==> src/rtl/ram_text_streamer.sv <==
// Scans the character RAM row-major through its read port and streams each byte over valid/ready.
// Define STREAM_EOL_EN to append CR (0x0D) and LF (0x0A) after every row.
module ram_text_streamer #(
  parameter int unsigned DATA_WIDTH = 8,
  parameter int unsigned ROWS       = 4,
  parameter int unsigned COLS       = 32
) (
  input  logic                     clk,
  input  logic                     reset,
  input  logic                     start,
  output logic [$clog2(ROWS)-1:0]  r_row,
  output logic [$clog2(COLS)-1:0]  r_col,
  input  logic [DATA_WIDTH-1:0]    ram_dout,
  output logic [DATA_WIDTH-1:0]    tx_data,
  output logic                     tx_valid,
  input  logic                     tx_ready,
  output logic                     busy,
  output logic                     done
);

  localparam int unsigned RowW = $clog2(ROWS);
  localparam int unsigned ColW = $clog2(COLS);
  localparam logic [RowW-1:0] RowLast = RowW'(ROWS - 1);
  localparam logic [ColW-1:0] ColLast = ColW'(COLS - 1);
`ifdef STREAM_EOL_EN
  localparam logic [DATA_WIDTH-1:0] CharCr = DATA_WIDTH'(8'h0D);
  localparam logic [DATA_WIDTH-1:0] CharLf = DATA_WIDTH'(8'h0A);
`endif

  typedef enum logic [2:0] {
    StIdle,
    StRd,
    StLatch,
    StSend,
`ifdef STREAM_EOL_EN
    StCr,
    StLf,
`endif
    StDone
  } state_e;

  state_e r_state;

  logic w_hs;
  logic w_col_last;
  logic w_row_last;

  assign w_hs       = tx_valid && tx_ready;
  assign w_col_last = (r_col == ColLast);
  assign w_row_last = (r_row == RowLast);

  always_ff @(posedge clk) begin
    if (reset) begin
      r_state  <= StIdle;
      r_row    <= '0;
      r_col    <= '0;
      tx_data  <= '0;
      tx_valid <= 1'b0;
      busy     <= 1'b0;
      done     <= 1'b0;
    end else begin
      done <= 1'b0;
      unique case (r_state)
        StIdle: begin
          if (start) begin
            r_row   <= '0;
            r_col   <= '0;
            busy    <= 1'b1;
            r_state <= StRd;
          end
        end
        // Address is on r_row/r_col this cycle; the RAM registers it at the next edge.
        StRd: r_state <= StLatch;
        StLatch: begin
          tx_data  <= ram_dout;
          tx_valid <= 1'b1;
          r_state  <= StSend;
        end
        StSend: begin
          if (w_hs) begin
            if (!w_col_last) begin
              tx_valid <= 1'b0;
              r_col    <= r_col + 1'b1;
              r_state  <= StRd;
            end else begin
`ifdef STREAM_EOL_EN
              // Keep tx_valid high so CR goes out in the very next cycle.
              tx_data <= CharCr;
              r_state <= StCr;
`else
              tx_valid <= 1'b0;
              if (!w_row_last) begin
                r_row   <= r_row + 1'b1;
                r_col   <= '0;
                r_state <= StRd;
              end else begin
                done    <= 1'b1;
                busy    <= 1'b0;
                r_state <= StDone;
              end
`endif
            end
          end
        end
`ifdef STREAM_EOL_EN
        StCr: begin
          if (w_hs) begin
            tx_data <= CharLf;
            r_state <= StLf;
          end
        end
        StLf: begin
          if (w_hs) begin
            tx_valid <= 1'b0;
            if (!w_row_last) begin
              r_row   <= r_row + 1'b1;
              r_col   <= '0;
              r_state <= StRd;
            end else begin
              done    <= 1'b1;
              busy    <= 1'b0;
              r_state <= StDone;
            end
          end
        end
`endif
        // done is high for exactly this cycle; start here is dropped.
        StDone: r_state <= StIdle;
        default: r_state <= StIdle;
      endcase
    end
  end

endmodule

==> config.mk <==
export PLATFORM = ihp-sg13g2
export DESIGN_NAME = ram_text_streamer
export DESIGN_NICKNAME = d
export VERILOG_FILES = /design/src/rtl/ram_text_streamer.sv
export SDC_FILE = /design/constraint.sdc
export NUM_CORES = 1
export LEC_CHECK = 0
export ABC_AREA = 1
export BUFFER_PORTS_ARGS = -buffer_cell sg13g2_buf_2
export CORE_MARGIN = 22
export CORE_UTILIZATION = 45
export DETAILED_ROUTE_END_ITERATION = 16
export HOLD_SLACK_MARGIN = 0.02
export PLACE_DENSITY = 0.7
export SLEW_MARGIN = 20
export SYNTH_ARGS = -nofsm -noshare
export SYNTH_HDL_FRONTEND = slang
export SYNTH_SLANG_ARGS = --single-unit
==> constraint.sdc <==
create_clock -name clk -period 2.85 [get_ports clk]
set_input_delay 0.285 -clock clk [delete_from_list [all_inputs] [get_ports clk]]
set_output_delay 0.285 -clock clk [all_outputs]
set_load 0.05 [all_outputs]
## Word level (Yosys, flattened, before mapping)

Cells that the tools add are included.

| word-level totals | value |
|---|---|
| bits in registers | 21 |
| bits of input ports | 12 |
| output and inout port bits | 18 |
| logic and storage cells | 56 |

| operators by class | value |
|---|---|
| add/subtract/negate cells | 2 |
| equality and inequality tests | 11 |
| mux-type cells | 23 |
| bitwise operators | 3 |
| reduce and logical (&&, ||, !) cells | 10 |

Operator list:

| operator | number |
|---|---|
| 5-bit two-way mux | 4 |
| 3-bit two-way mux | 4 |
| 3-bit one-hot mux with 4 select lines | 1 |
| 2-bit != test, second input constant | 5 |
| 5-bit one-hot mux with 2 select lines | 1 |
| 5-bit AND reduction | 2 |
| 2-bit two-way mux | 4 |
| 3-bit by 2-bit == test with 1-bit output, second input constant | 2 |
| 1-bit two-way mux | 6 |
| 5-bit by 1-bit adder with 5-bit output, second input constant | 1 |
| 5-bit == test, second input constant | 1 |
| 1-bit one-hot mux with 2 select lines | 2 |
| 2-bit one-hot mux with 2 select lines | 1 |
| 2-bit AND reduction | 2 |
| 4-bit AND reduction | 1 |
| 2-bit nonzero test | 2 |
| 4-bit OR reduction | 1 |
| 3-bit by 1-bit == test with 1-bit output, second input constant | 1 |
| 3-bit logical NOT | 1 |
| 3-bit != test, second input constant | 1 |
| 1-bit inverter | 3 |
| 2-bit by 1-bit adder with 2-bit output, second input constant | 1 |
| 2-bit == test, second input constant | 1 |
| 1-bit logical AND | 1 |

## Depth between registers and ports, before layout

Gate-level depths: netlist of the first run.

| depth | value |
|---|---|
| depth in word-level cells | 5 |
| gate-level depth with buffers | 9 |
| depth with buffers taken out | 9 |

## Least setup slack after synthesis of the first run

OpenSTA, ideal clock, no wires.

| timing path | value |
|---|---|
| path kind | register to register |
| start point | register r_col[0] |
| end point | register r_col[1] |
| setup time | 126 ps |
| arrival time | 934 ps |
| data required time | 2,724 ps |
| slack | 1,790 ps |
| stages on the path, launching flop included | 9 |
| path buffers | 0 |
| clock period less this slack | 1,060 ps |
| path through | dfrbpq_1 > nand2_1 > nor2b_2 > nand3_1 > inv_1 > nand2_2 > nand2_2 > nand2_1 > a21oi_1 |

| between the ends | value |
|---|---|
| cells in the longest elaborated chain, start to end | 4 |
| elaborated cells between the ends (all ways) | 7 |
| those cells by class | 1 x add/sub; 2 x eq/ne; 3 x mux; 1 x reduce/logical |

Ends and longest elaborated chain:

| element | line | text |
|---|---|---|
| start, declared | 12 | `output logic [$clog2(COLS)-1:0] r_col,` |
| start signal, assigned | 83 | `r_col <= r_col + 1'b1;` |
| 5-bit by 1-bit adder with 5-bit output / 5-bit == test (equally long branches) | 83, 49 |  |
| 5-bit two-way mux | 81 | `if (!w_col_last) begin` |
| 5-bit two-way mux | 80 | `if (w_hs) begin` |
| 5-bit one-hot mux with 2 select lines | 63 | `unique case (r_state)` |

Several ways; a longest one is shown, not always the timed one. The select of a mux whose other input is x is not followed.
A chain may end at the register's enable or synchronous reset.

## Final worst setup path of the first run

| timing path | value |
|---|---|
| start point | register r_state[1] |
| end point | register r_row[0] |

| between the ends | value |
|---|---|
| cells in the longest elaborated chain, start to end | 3 |
| elaborated cells between the ends (all ways) | 9 |
| those cells by class | 5 x eq/ne; 1 x mux; 3 x reduce/logical |

Ends and longest elaborated chain:

| element | line | text |
|---|---|---|
| start, declared | 42 | `state_e r_state;` |
| start signal, assigned | 54 | `r_state <= StIdle;` |
| start signal, assigned | 69 | `r_state <= StRd;` |
| start signal, assigned | 73 | `StRd: r_state <= StLatch;` |
| 3-bit by 2-bit == test with 1-bit output / 3-bit logical NOT (equally long branches) | 63 |  |
| 2-bit != test (no source line) / 2-bit nonzero test (equally long branches) | n/a |  |
| 5-bit AND reduction (no source line) | n/a |  |
| end signal, assigned | 93 | `r_row <= r_row + 1'b1;` |
| end, declared | 11 | `output logic [$clog2(ROWS)-1:0] r_row,` |

Several ways; a longest one is shown, not always the timed one.

==> results of run 1 <==
Yosys cell counts (all sizes together):
library cell,number
tiehi,1
nor2,8
nor3,7
and2,1
dfrbpq,21
a21oi,19
nand3,10
inv,21
nand2b,1
nand2,18
xnor2,2
nor4,1
nor2b,3
o21ai,10
buf,2
report_power, final:
group | switching (mW) | internal, mW
clock | 0.0658 | 0.0383
combinational | 0.129 | 0.0564
sequential | 0.0175 | 0.448
placed cells by master (no fill, tap or decap):
| cell | synthesis | final |
|---|---|---|
| and2_1 | 1 | 1 |
| o21ai_1 | 10 | 10 |
| buf_2 | 1 | 34 |
| inv_1 | 19 | 22 |
| tiehi | 1 | 21 |
| inv_4 | 1 | 1 |
| nor2_2 | 1 | 1 |
| nor3_1 | 6 | 6 |
| nor4_1 | 1 | 1 |
| nor2_1 | 7 | 7 |
| buf_1 | 1 | 5 |
| a21oi_1 | 19 | 19 |
| xnor2_1 | 2 | 2 |
| dfrbpq_1 | 21 | 21 |
| nor3_2 | 1 | 1 |
| nand2_1 | 12 | 12 |
| nand2b_1 | 1 | 1 |
| nor2b_1 | 1 | 1 |
| nor2b_2 | 2 | 2 |
| nand2_2 | 6 | 6 |
| nand3_1 | 10 | 10 |
| inv_2 | 1 | 1 |
stage by stage:
stage	area (um^2)	utilization
2_1_floorplan	2050	-
3_3_place_gp	2333	0.5603
3_5_place_dp	2333	0.5603
4_1_cts	2395	0.5752
5_1_grt	2395	0.5752
6_report	2395	0.5752
layout make-up:
type / instances / area [um^2]
repair buffers: 34 / 299.4
fillers: 239 / 1769
multi-input cells: 80 / 731.2
clock inverters: 3 / 16.33
clock buffers: 5 / 45.36
inverters: 21 / 121.6
tie cells: 21 / 152.4
flip-flops and latches: 21 / 1029
path summary, 6_finish.rpt:
| kind | start | endpoint | slack (ns) | cells after the start |
|---|---|---|---|---|
| worst max-delay path | r_state[1]$_SDFFE_PP0P_ | r_row[0]$_SDFFE_PP0P_ | 1.71 | 8 |
| worst min-delay path | reset | tx_valid$_SDFFE_PP0P_ | 0.25 | 2 |
| worst max register to register | r_state[1]$_SDFFE_PP0P_ | r_row[0]$_SDFFE_PP0P_ | 1.71 | 8 |
| worst min register to register | tx_data[2]$_SDFFE_PP0P_ | tx_data[2]$_SDFFE_PP0P_ | 0.29 | 2 |
sequential cells by signal, indices dropped and copies added, names as in the netlist:
| signal | count |
|---|---|
| r_state | 3 |
| r_row | 2 |
| busy | 1 |
| done | 1 |
| tx_data | 8 |
| r_col | 5 |
| tx_valid | 1 |
cells by family after synthesis:
logic type,Yosys count,synth area share
AO/OA/AOI/OAI,29,0.1381
XOR/XNOR,2,0.01524
buffers and inverters,23,0.07238
flip-flops,21,0.5400
other,1,0.003810
AND/OR/NAND/NOR,49,0.2305
layer usage:
layer / track usage / up-vias / share of wire
Metal2: 0.1204 / 400 / 0.58
Metal3: 0.06544 / 8 / 0.41
Metal5: 0 / - / 0
Metal1: - / 518 / -
Metal4: 0 / 0 / 0.0092
==> run summary, run 1 <==
ROUTE
----------------------------------------------------------------------------------
Metal3 wire length                                                         1464 um
Number of vias per cell after detailed routing                               5.005
Metal2 routed wirelength after detailed routing                            2099 um
Number of DRC markers after the initial detailed-route iteration                55
Via total after detailed routing                                               926
Final routed DRC violation total                                                 0
Remaining number of nets flagged by the antenna check after routing              0
Total Wirelength                                                           3597 um
Metal4 Routed Length                                                         33 um
Wire per inst                                                             19.44 um
Initial DRT Pass Iterations                                                      4

PLACEMENT
----------------------------------------------------------------------------------
Gp weighted congestion                                                      0.5246
Pre-CTS setup slack                                                       1.694 ns
I/O Buffers                                                                     29
Detailed placer's ending HPWL                                              2940 um
Placed instance count                                                          177

STA
----------------------------------------------------------------------------------
Highest achievable clock rate                                           0.8797 GHz
Slew headroom                                                               0.9066
Worst hold slack across all endpoints                                    0.2523 ns
RSZ-0062 raised after global routing                                            no
Tmin final                                                                1.137 ns
Final slew viol count                                                            0
Min setup slack post-route                                                1.713 ns
Number of setup violations in the final report                                   0
Number of max-fanout violations in the final report                              0
Actual slew at the worst max-slew pin                                    0.2342 ns
Final hold violation count                                                       0
Setup TNS                                                                     0 ns
Final critical-path share of the clock period                               0.3988
Worst-case clock skew                                                   0.01142 ns

GLOBAL ROUTE
----------------------------------------------------------------------------------
Total track usage                                                          0.04464
Antenna violations before repair                                                 0
Pin count of the biggest net entering global routing                             9
First-pass GRT wire length                                                 5803 um
Overflow left after global routing                                               0
Number of global-route vias before repair                                      930

CLOCK NETWORK
----------------------------------------------------------------------------------
Number of cells upsized or downsized after cts                                   0
TritonCTS buffer count                                                           5
Number of buffers added for setup after CTS                                      0
TritonCTS clock tree                                                          done
Clock Pin Slew Worst Setup and Hold Paths                                  0.07 ns
CTS Hold Bufs                                                                    0
Clock root buffer                                                            buf_2
Clock Latency Late Sink                                                    0.20 ns
Number of H-tree levels                                                          2
Clk sinks                                                                       21
Clock tree buffer depth                                                          2

FLOORPLANNING
----------------------------------------------------------------------------------
Initial Utilization                                                         0.4575
Core region area                                                         4164 um^2
Number of standard-cell rows in the floorplan                                   17
Die Y-Extent                                                              109.1 um
Number of well-tap cells placed                                                  0
Die area                                                                11900 um^2
IO Pins                                                                         30
Horizontal extent of the die                                              109.1 um

WORST SETUP PATH
----------------------------------------------------------------------------------
Buf/Inv on CP                                                                    1
Cell Chain, Critical Path                                             xnor2_1 > nand2_1 > nor2_2 > buf_1 > nand3_1 > nand2_1 > nand2_1 > nor2_1
Cell type group with the largest total delay on the critical path     simple AND/OR/NAND/NOR gates
Category of the critical setup timing path                            flop to flop
Data arrival at the endpoint of the critical path                          1.22 ns
Slowest CP cell                                                           dfrbpq_1
Required time at the endpoint of the critical path                         2.93 ns
Slowest stage delay, CP                                                    0.27 ns
Crit Path Max Fanout                                                             8
Cell mode on critical path                                                 nand2_1
Worst Setup Start Kind                                                        flop
Capturing element type of the critical path                                   flop

SYNTHESIS
----------------------------------------------------------------------------------
Post-Synthesis Cells                                                           125
Post-synthesis cell type count                                                  22
Fraction of the yosys area taken by sequential cells                        0.5400
Flip-flop and latch count after synthesis                                       21
Synthesis warning total                                                          1
Cell area after technology mapping                                       1905 um^2
Top cells by area, synth                                              dfrbpq_1 (54%), a21oi_1 (9.0%), inv_1 (5.4%), nand3_1 (4.8%), o21ai_1 (4.8%)
Fraction of post-synthesis cell area in the top cell type by area           0.5400
Synth area leader                                                         dfrbpq_1
Synthesized area per cell                                               15.24 um^2

FINAL LAYOUT
----------------------------------------------------------------------------------
Fraction of final layout cells with drive strength greater than 1           0.2486
Final layout net count                                                         196
Final standard cell count with taps included and fillers excluded              185
# diodes                                                                         0
Area growth from synthesis to final layout                                  25.71%

PWR
----------------------------------------------------------------------------------
Max IR drop VDD                                                         0.002451 V
Static leakage                                                            119.5 nW
Total power draw                                                         0.7550 mW
Total power per unit cell area                                        315.2 nW/um^2

FLOW RUN
----------------------------------------------------------------------------------
MaxCap Viol Count                                                                0

HOLD PATH
----------------------------------------------------------------------------------
Tightest Hold Check Type                                              input pin to flop

RUN STATUS
----------------------------------------------------------------------------------
Run status                                                               completed

Power figures use the tool's default switching activity.
==> run 2, diff against run 1 <==
- clock period: 2.85 -> 1.05 ns (I/O delays scaled with it)
==> run 2 against run 1 <==
  * Final cell count is 10% higher
  * Routed wire length is 8.7% higher
  * Sequential share of layout area is 2.4 points lower
  * First-iteration DRC count is 7.3% higher
  * Worst setup slack worse by 1.7 ns
  * Largest power group unchanged
  * Register-to-register slack worse by 1.7 ns
  * Critical path depth is 1 lower
  * Global-route usage is 0.069 points higher
==> run summary, run 2 (synthesis results as in run 1) <==
WORST SETUP PATH
-------------------------------------------------------------------------------------
Flop-to-flop setup slack                                                      0.06 ns
Data arrival at the endpoint of the critical path                             1.06 ns
Slowest CP cell                                                              dfrbpq_2
Buf/Inv on CP                                                                       1
Crit Path Max Fanout                                                                5
Cell mode on critical path                                                    nand2_2
Required time at the endpoint of the critical path                            1.12 ns
Capturing element type of the critical path                                      flop
Cell Chain, Critical Path                                                nor2b_2 > nand3_1 > inv_1 > nand2_2 > nand2_2 > o21ai_1 > nor2_1
Cell type group with the largest total delay on the critical path        simple AND/OR/NAND/NOR gates
Slowest stage delay, CP                                                       0.21 ns
Category of the critical setup timing path                               flop to flop
Worst Setup Start Kind                                                           flop

CLOCK NETWORK
-------------------------------------------------------------------------------------
Clk sinks                                                                          21
Clock tree buffer depth                                                             2
TritonCTS buffer count                                                              5
Clock Pin Slew Worst Setup and Hold Paths                                     0.07 ns
TritonCTS clock tree                                                             done
Clock Latency Late Sink                                                       0.20 ns
Number of H-tree levels                                                             2
CTS Hold Bufs                                                                       0
Clock root buffer                                                               buf_2

GLOBAL ROUTE
-------------------------------------------------------------------------------------
Number of global-route vias before repair                                         990
Total track usage                                                             0.04533
Overflow left after global routing                                                  0
First-pass GRT wire length                                                    5932 um
Pin count of the biggest net entering global routing                                9
Antenna violations before repair                                                    0

FLOORPLANNING
-------------------------------------------------------------------------------------
Number of well-tap cells placed                                                     0
IO Pins                                                                            30
Die Y-Extent                                                                 109.1 um
Horizontal extent of the die                                                 109.1 um
Die area                                                                   11900 um^2
Core region area                                                            4164 um^2
Number of standard-cell rows in the floorplan                                      17
Initial Utilization                                                            0.4575

PLACEMENT
-------------------------------------------------------------------------------------
Cell area after placement                                                   2391 um^2
Pre-CTS setup slack                                                        0.03069 ns
Gp weighted congestion                                                         0.4928
Detailed placer's ending HPWL                                                 3008 um
I/O Buffers                                                                        29

STA
-------------------------------------------------------------------------------------
Final critical-path share of the clock period                                  0.9453
Highest achievable clock rate                                               1.008 GHz
Min setup slack post-route                                                 0.05745 ns
Actual slew at the worst max-slew pin                                       0.2289 ns
Final hold violation count                                                          0
Slew headroom                                                                  0.9087
RSZ-0062 raised after global routing                                              yes
Tmin final                                                                  0.9925 ns
Final slew viol count                                                               0
Number of max-fanout violations in the final report                                 0
Worst-case clock skew                                                     0.008685 ns
Number of setup violations in the final report                                      0

ROUTE
-------------------------------------------------------------------------------------
Total Wirelength                                                              3909 um
Number of DRC markers after the initial detailed-route iteration                   59
Number of vias per cell after detailed routing                                  4.990
Metal2 routed wirelength after detailed routing                               2282 um
Metal3 wire length                                                            1507 um
Wire per inst                                                                19.16 um
Final routed DRC violation total                                                    0
Initial DRT Pass Iterations                                                         4
Via total after detailed routing                                                 1018
Metal4 Routed Length                                                           118 um
Remaining number of nets flagged by the antenna check after routing                 0

PWR
-------------------------------------------------------------------------------------
Total power draw                                                             2.091 mW
Sequential cell fraction of total power                                         0.605
Portion of total power attributed to combinational logic                        0.263
Max IR drop VDD                                                            0.005600 V
Switching share of power                                                       0.2793
Internal portion of total power                                              1.507 mW
Relative contribution of the clock network to total power                       0.132
Static leakage                                                               109.1 nW
Total power per unit cell area                                           815.6 nW/um^2
Power spent charging and discharging nets                                   0.5841 mW

FINAL LAYOUT
-------------------------------------------------------------------------------------
Sequential standard cell area                                               1040 um^2
Fraction of final layout cells with drive strength greater than 1              0.2843
Final design instance area without fill                                     2564 um^2
Area growth from synthesis to final layout                                     34.57%
Multi-input gate area in the final layout                                  738.5 um^2
Largest registers                                                        tx_data (8), r_col (5), r_state (3)
Filler instances                                                                  238
Final core utilization                                                         0.6157
# diodes                                                                            0
Flip-flop count of the largest register after layout                                8
Most frequent standard cell in the layout excluding fill and tap cells          buf_2
Most flop-heavy register                                                      tx_data
Final layout net count                                                            215
Top library cells by usage in the layout, fill and taps aside            buf_2 (37), inv_1 (22), tiehi (21)

RUN STATUS
-------------------------------------------------------------------------------------
Run status                                                                  completed

HOLD PATH
-------------------------------------------------------------------------------------
Tightest Hold Check Type                                                 input pin to flop

FLOW RUN
-------------------------------------------------------------------------------------
MaxCap Viol Count                                                                   0

## run 2: cell count changes in the layout (fill, tap and decap cells not counted), sizes merged
| cell | delta |
|---|---|
| buf | +19 |
## run 2: worst paths after layout
kind	start	end	cells after the start
worst max-delay path	r_col[2]$_SDFFE_PP0P_	r_col[0]$_SDFFE_PP0P_	7
worst min-delay path	reset	tx_valid$_SDFFE_PP0P_	2
worst max register to register	r_col[2]$_SDFFE_PP0P_	r_col[0]$_SDFFE_PP0P_	7
worst min register to register	tx_data[2]$_SDFFE_PP0P_	tx_data[2]$_SDFFE_PP0P_	2
## run 2: layer usage
| metal | share of wire | GRT usage | vias up |
|---|---|---|---|
| Metal3 | 0.39 | 0.06454 | 25 |
| Metal5 | 0 | 0 | - |
| Metal4 | 0.030 | 0 | 0 |
| Metal1 | - | - | 557 |
| Metal2 | 0.58 | 0.1248 | 436 |
## run 2: through the flow
step	hold slack, ns	setup TNS [ns]	std cells
CTS	0.03414	0	191
detailed placement	0.2568	0	183
floorplan	0.2112	0	145
global placement	0.2582	0	183
global route	0.02649	-0.04920	204
finish	0.04074	0	204
## run 2: area by class of cell
type,instances,share of cell area
Sequential cell,21,0.4055
Multi-Input combinational cell,80,0.2880
Timing Repair Buffer,53,0.1755
Tie cell,21,0.05945
Inverter,21,0.04742
Clock buffer,5,0.01769
Clock inverter,3,0.006369
## run 2: power groups by stage
| stage | logic (mW) | clock network (mW) | registers, mW |
|---|---|---|---|
| 6_report | 0.550 | 0.275 | 1.27 |
| 5_1_grt | 0.604 | 0.321 | 1.27 |
| 4_1_cts | 0.536 | 0.289 | 1.27 |
| 3_5_place_dp | 0.534 | 0 | 1.29 |
| 3_3_place_gp | 0.520 | 0 | 1.28 |
| 2_1_floorplan | 0.219 | 0 | 1.42 |
## run 2: timing repair
| item | 4_1_cts | 5_1_grt |
|---|---|---|
| setup endpoints to repair | 0 | 13 |
| setup buffers | 0 | 13 |
| resized for setup | 0 | 7 |
==> run 3, diff against run 2 <==
- HOLD_SLACK_MARGIN: 0.02 -> 0.06
==> run 3 against run 2 <==
  * Clock power barely moved
  * Final cell count rose by 0.49%
  * Total power barely moved
  * Sequential share of layout area fell by 0.26 points
  * Core utilization rose by 0.39 points
  * Clock skew fell by 0.00080 ns
  * Count of clock-buffer cells in the layout did not move
  * Fmax barely moved
  * Non-clock buffer count rose by 1
  * Sequential power barely moved
  * Via count rose by 0.59%
  * Cell area rose by 0.64%
  * Highest routed layer unchanged
==> run summary, run 3 (synthesis results as in run 1) <==
FINAL LAYOUT
-------------------------------------------------------------------------------------
# diodes                                                                            0
Area growth from synthesis to final layout                                     35.43%
Top library cells by usage in the layout, fill and taps aside            buf_2 (37), inv_1 (22), tiehi (21)
Filler instances                                                                  236
Final standard cell count with taps included and fillers excluded                 205
Most frequent standard cell in the layout excluding fill and tap cells          buf_2
Final layout net count                                                            216
Flip-flop count of the largest register after layout                                8
Fraction of final layout cells with drive strength greater than 1              0.2829
Final design instance area without fill                                     2580 um^2
Largest registers                                                        tx_data (8), r_col (5), r_state (3)
Most flop-heavy register                                                      tx_data

ROUTE
-------------------------------------------------------------------------------------
Wire per inst                                                                19.07 um
Initial DRT Pass Iterations                                                         4
Number of vias per cell after detailed routing                                  4.995
Number of DRC markers after the initial detailed-route iteration                   64
Via total after detailed routing                                                 1024
Remaining number of nets flagged by the antenna check after routing                 0
Total Wirelength                                                              3909 um
Final routed DRC violation total                                                    0

PWR
-------------------------------------------------------------------------------------
Portion of total power attributed to combinational logic                        0.264
Total power per unit cell area                                           811.3 nW/um^2
Switching share of power                                                       0.2790
Relative contribution of the clock network to total power                       0.131
Power spent charging and discharging nets                                   0.5841 mW
Max IR drop VDD                                                            0.005600 V
Sequential cell fraction of total power                                         0.605
Static leakage                                                               108.7 nW
Internal portion of total power                                              1.509 mW

STA
-------------------------------------------------------------------------------------
Final critical-path share of the clock period                                  0.9453
Slew headroom                                                                  0.9080
Final slew viol count                                                               0
RSZ-0062 raised after global routing                                              yes
Min setup slack post-route                                                 0.05746 ns
Actual slew at the worst max-slew pin                                       0.2306 ns
Final hold violation count                                                          0
Highest achievable clock rate                                               1.008 GHz
Worst hold slack across all endpoints                                      0.09848 ns
Worst-case clock skew                                                     0.007887 ns
Number of max-fanout violations in the final report                                 0
Number of setup violations in the final report                                      0
Tmin final                                                                  0.9925 ns

CLOCK NETWORK
-------------------------------------------------------------------------------------
Clock root buffer                                                               buf_2
Clk sinks                                                                          21
Clock tree buffer depth                                                             2
Number of H-tree levels                                                             2
Clock Pin Slew Worst Setup and Hold Paths                                     0.07 ns
Clock Latency Late Sink                                                       0.20 ns
TritonCTS buffer count                                                              5
TritonCTS clock tree                                                             done

FLOORPLANNING
-------------------------------------------------------------------------------------
Number of well-tap cells placed                                                     0
Number of standard-cell rows in the floorplan                                      17
Initial Utilization                                                            0.4575
IO Pins                                                                            30
Core region area                                                            4164 um^2
Die Y-Extent                                                                 109.1 um
Die area                                                                   11900 um^2
Horizontal extent of the die                                                 109.1 um

WORST SETUP PATH
-------------------------------------------------------------------------------------
Category of the critical setup timing path                               flop to flop
Worst Setup Start Kind                                                           flop
Capturing element type of the critical path                                      flop
Data arrival at the endpoint of the critical path                             1.06 ns
Crit Path Max Fanout                                                                5
Required time at the endpoint of the critical path                            1.12 ns

PLACEMENT
-------------------------------------------------------------------------------------
Placed instance count                                                             183
Pre-CTS setup slack                                                        0.03069 ns
Cell area after placement                                                   2391 um^2
Detailed placer's ending HPWL                                                 3008 um
Gp weighted congestion                                                         0.4928
I/O Buffers                                                                        29

RUN STATUS
-------------------------------------------------------------------------------------
Run status                                                                  completed

FLOW RUN
-------------------------------------------------------------------------------------
MaxCap Viol Count                                                                   0

GLOBAL ROUTE
-------------------------------------------------------------------------------------
Pin count of the biggest net entering global routing                                9
Number of global-route vias before repair                                         995
First-pass GRT wire length                                                    5940 um
Total track usage                                                             0.04533
Overflow left after global routing                                                  0
Antenna violations before repair                                                    0

HOLD PATH
-------------------------------------------------------------------------------------
Tightest Hold Check Type                                                 input pin to flop

==> run 3: cell types whose count changed in the layout (fill, tap and decap cells not counted), sizes merged <==
| cell | delta |
|---|---|
| dlygate4sd3 | +1 |
==> run 3: worst paths after layout <==
path	startpoint	end	slack, ns	depth (start not counted)
worst max-delay path	r_col[2]$_SDFFE_PP0P_	r_col[0]$_SDFFE_PP0P_	0.06	7
worst min-delay path	tx_ready	done$_SDFF_PP0_	0.1	3
worst max register to register	r_col[2]$_SDFFE_PP0P_	r_col[0]$_SDFFE_PP0P_	0.06	7
worst min register to register	tx_data[2]$_SDFFE_PP0P_	tx_data[2]$_SDFFE_PP0P_	0.30	2
==> run 3: layer usage <==
metal,vias up,global-route usage,wire length [um]
Metal1,559,-,-
Metal2,442,0.1248,2291
Metal3,23,0.06454,1505
Metal4,0,0,111
Metal5,-,0,0
==> run 3: critical path: stages (launching register included) <==
cell      delay (ns)
dfrbpq_2        0.21
nor2b_2         0.12
nand3_1         0.14
inv_1           0.07
nand2_2         0.09
nand2_2         0.07
o21ai_1         0.08
nor2_1          0.08
==> run 3: layout make-up <==
cell class                      count  area [um^2]  share of cell area
Timing Repair Buffer               54        466.3              0.1807
Inverter                           21        121.6             0.04712
Clock inverter                      3        16.33            0.006329
Clock buffer                        5        45.36             0.01758
Tie cell                           21        152.4             0.05907
Multi-Input combinational cell     80        738.5              0.2862
Sequential cell                    21         1040              0.4030
==> run 3: stage by stage <==
stage | utilization | TNS, ns | power, mW
CTS | 0.5930 | 0 | 2.093
finish | 0.6196 | 0 | 2.093
floorplan | - | 0 | 1.638
global placement | 0.5743 | 0 | 1.803
global route | 0.6196 | -0.04920 | 2.198
detailed placement | 0.5743 | 0 | 1.821
==> run 3: power groups by stage <==
stage | clock network [mW] | registers, mW | logic [mW]
after global placement | 0 | 1.28 | 0.520
after floorplan | 0 | 1.42 | 0.219
after global routing | 0.321 | 1.27 | 0.606
final | 0.275 | 1.27 | 0.553
after detailed placement | 0 | 1.29 | 0.534
after CTS | 0.289 | 1.27 | 0.539
==> run 3: timing repair <==
item | CTS | global route
endpoints found under the setup margin | 0 | 13
setup buffers | 0 | 13
endpoints found under the hold margin | 2 | 0
gates resized for setup | 0 | 7
hold buffers | 1 | 0
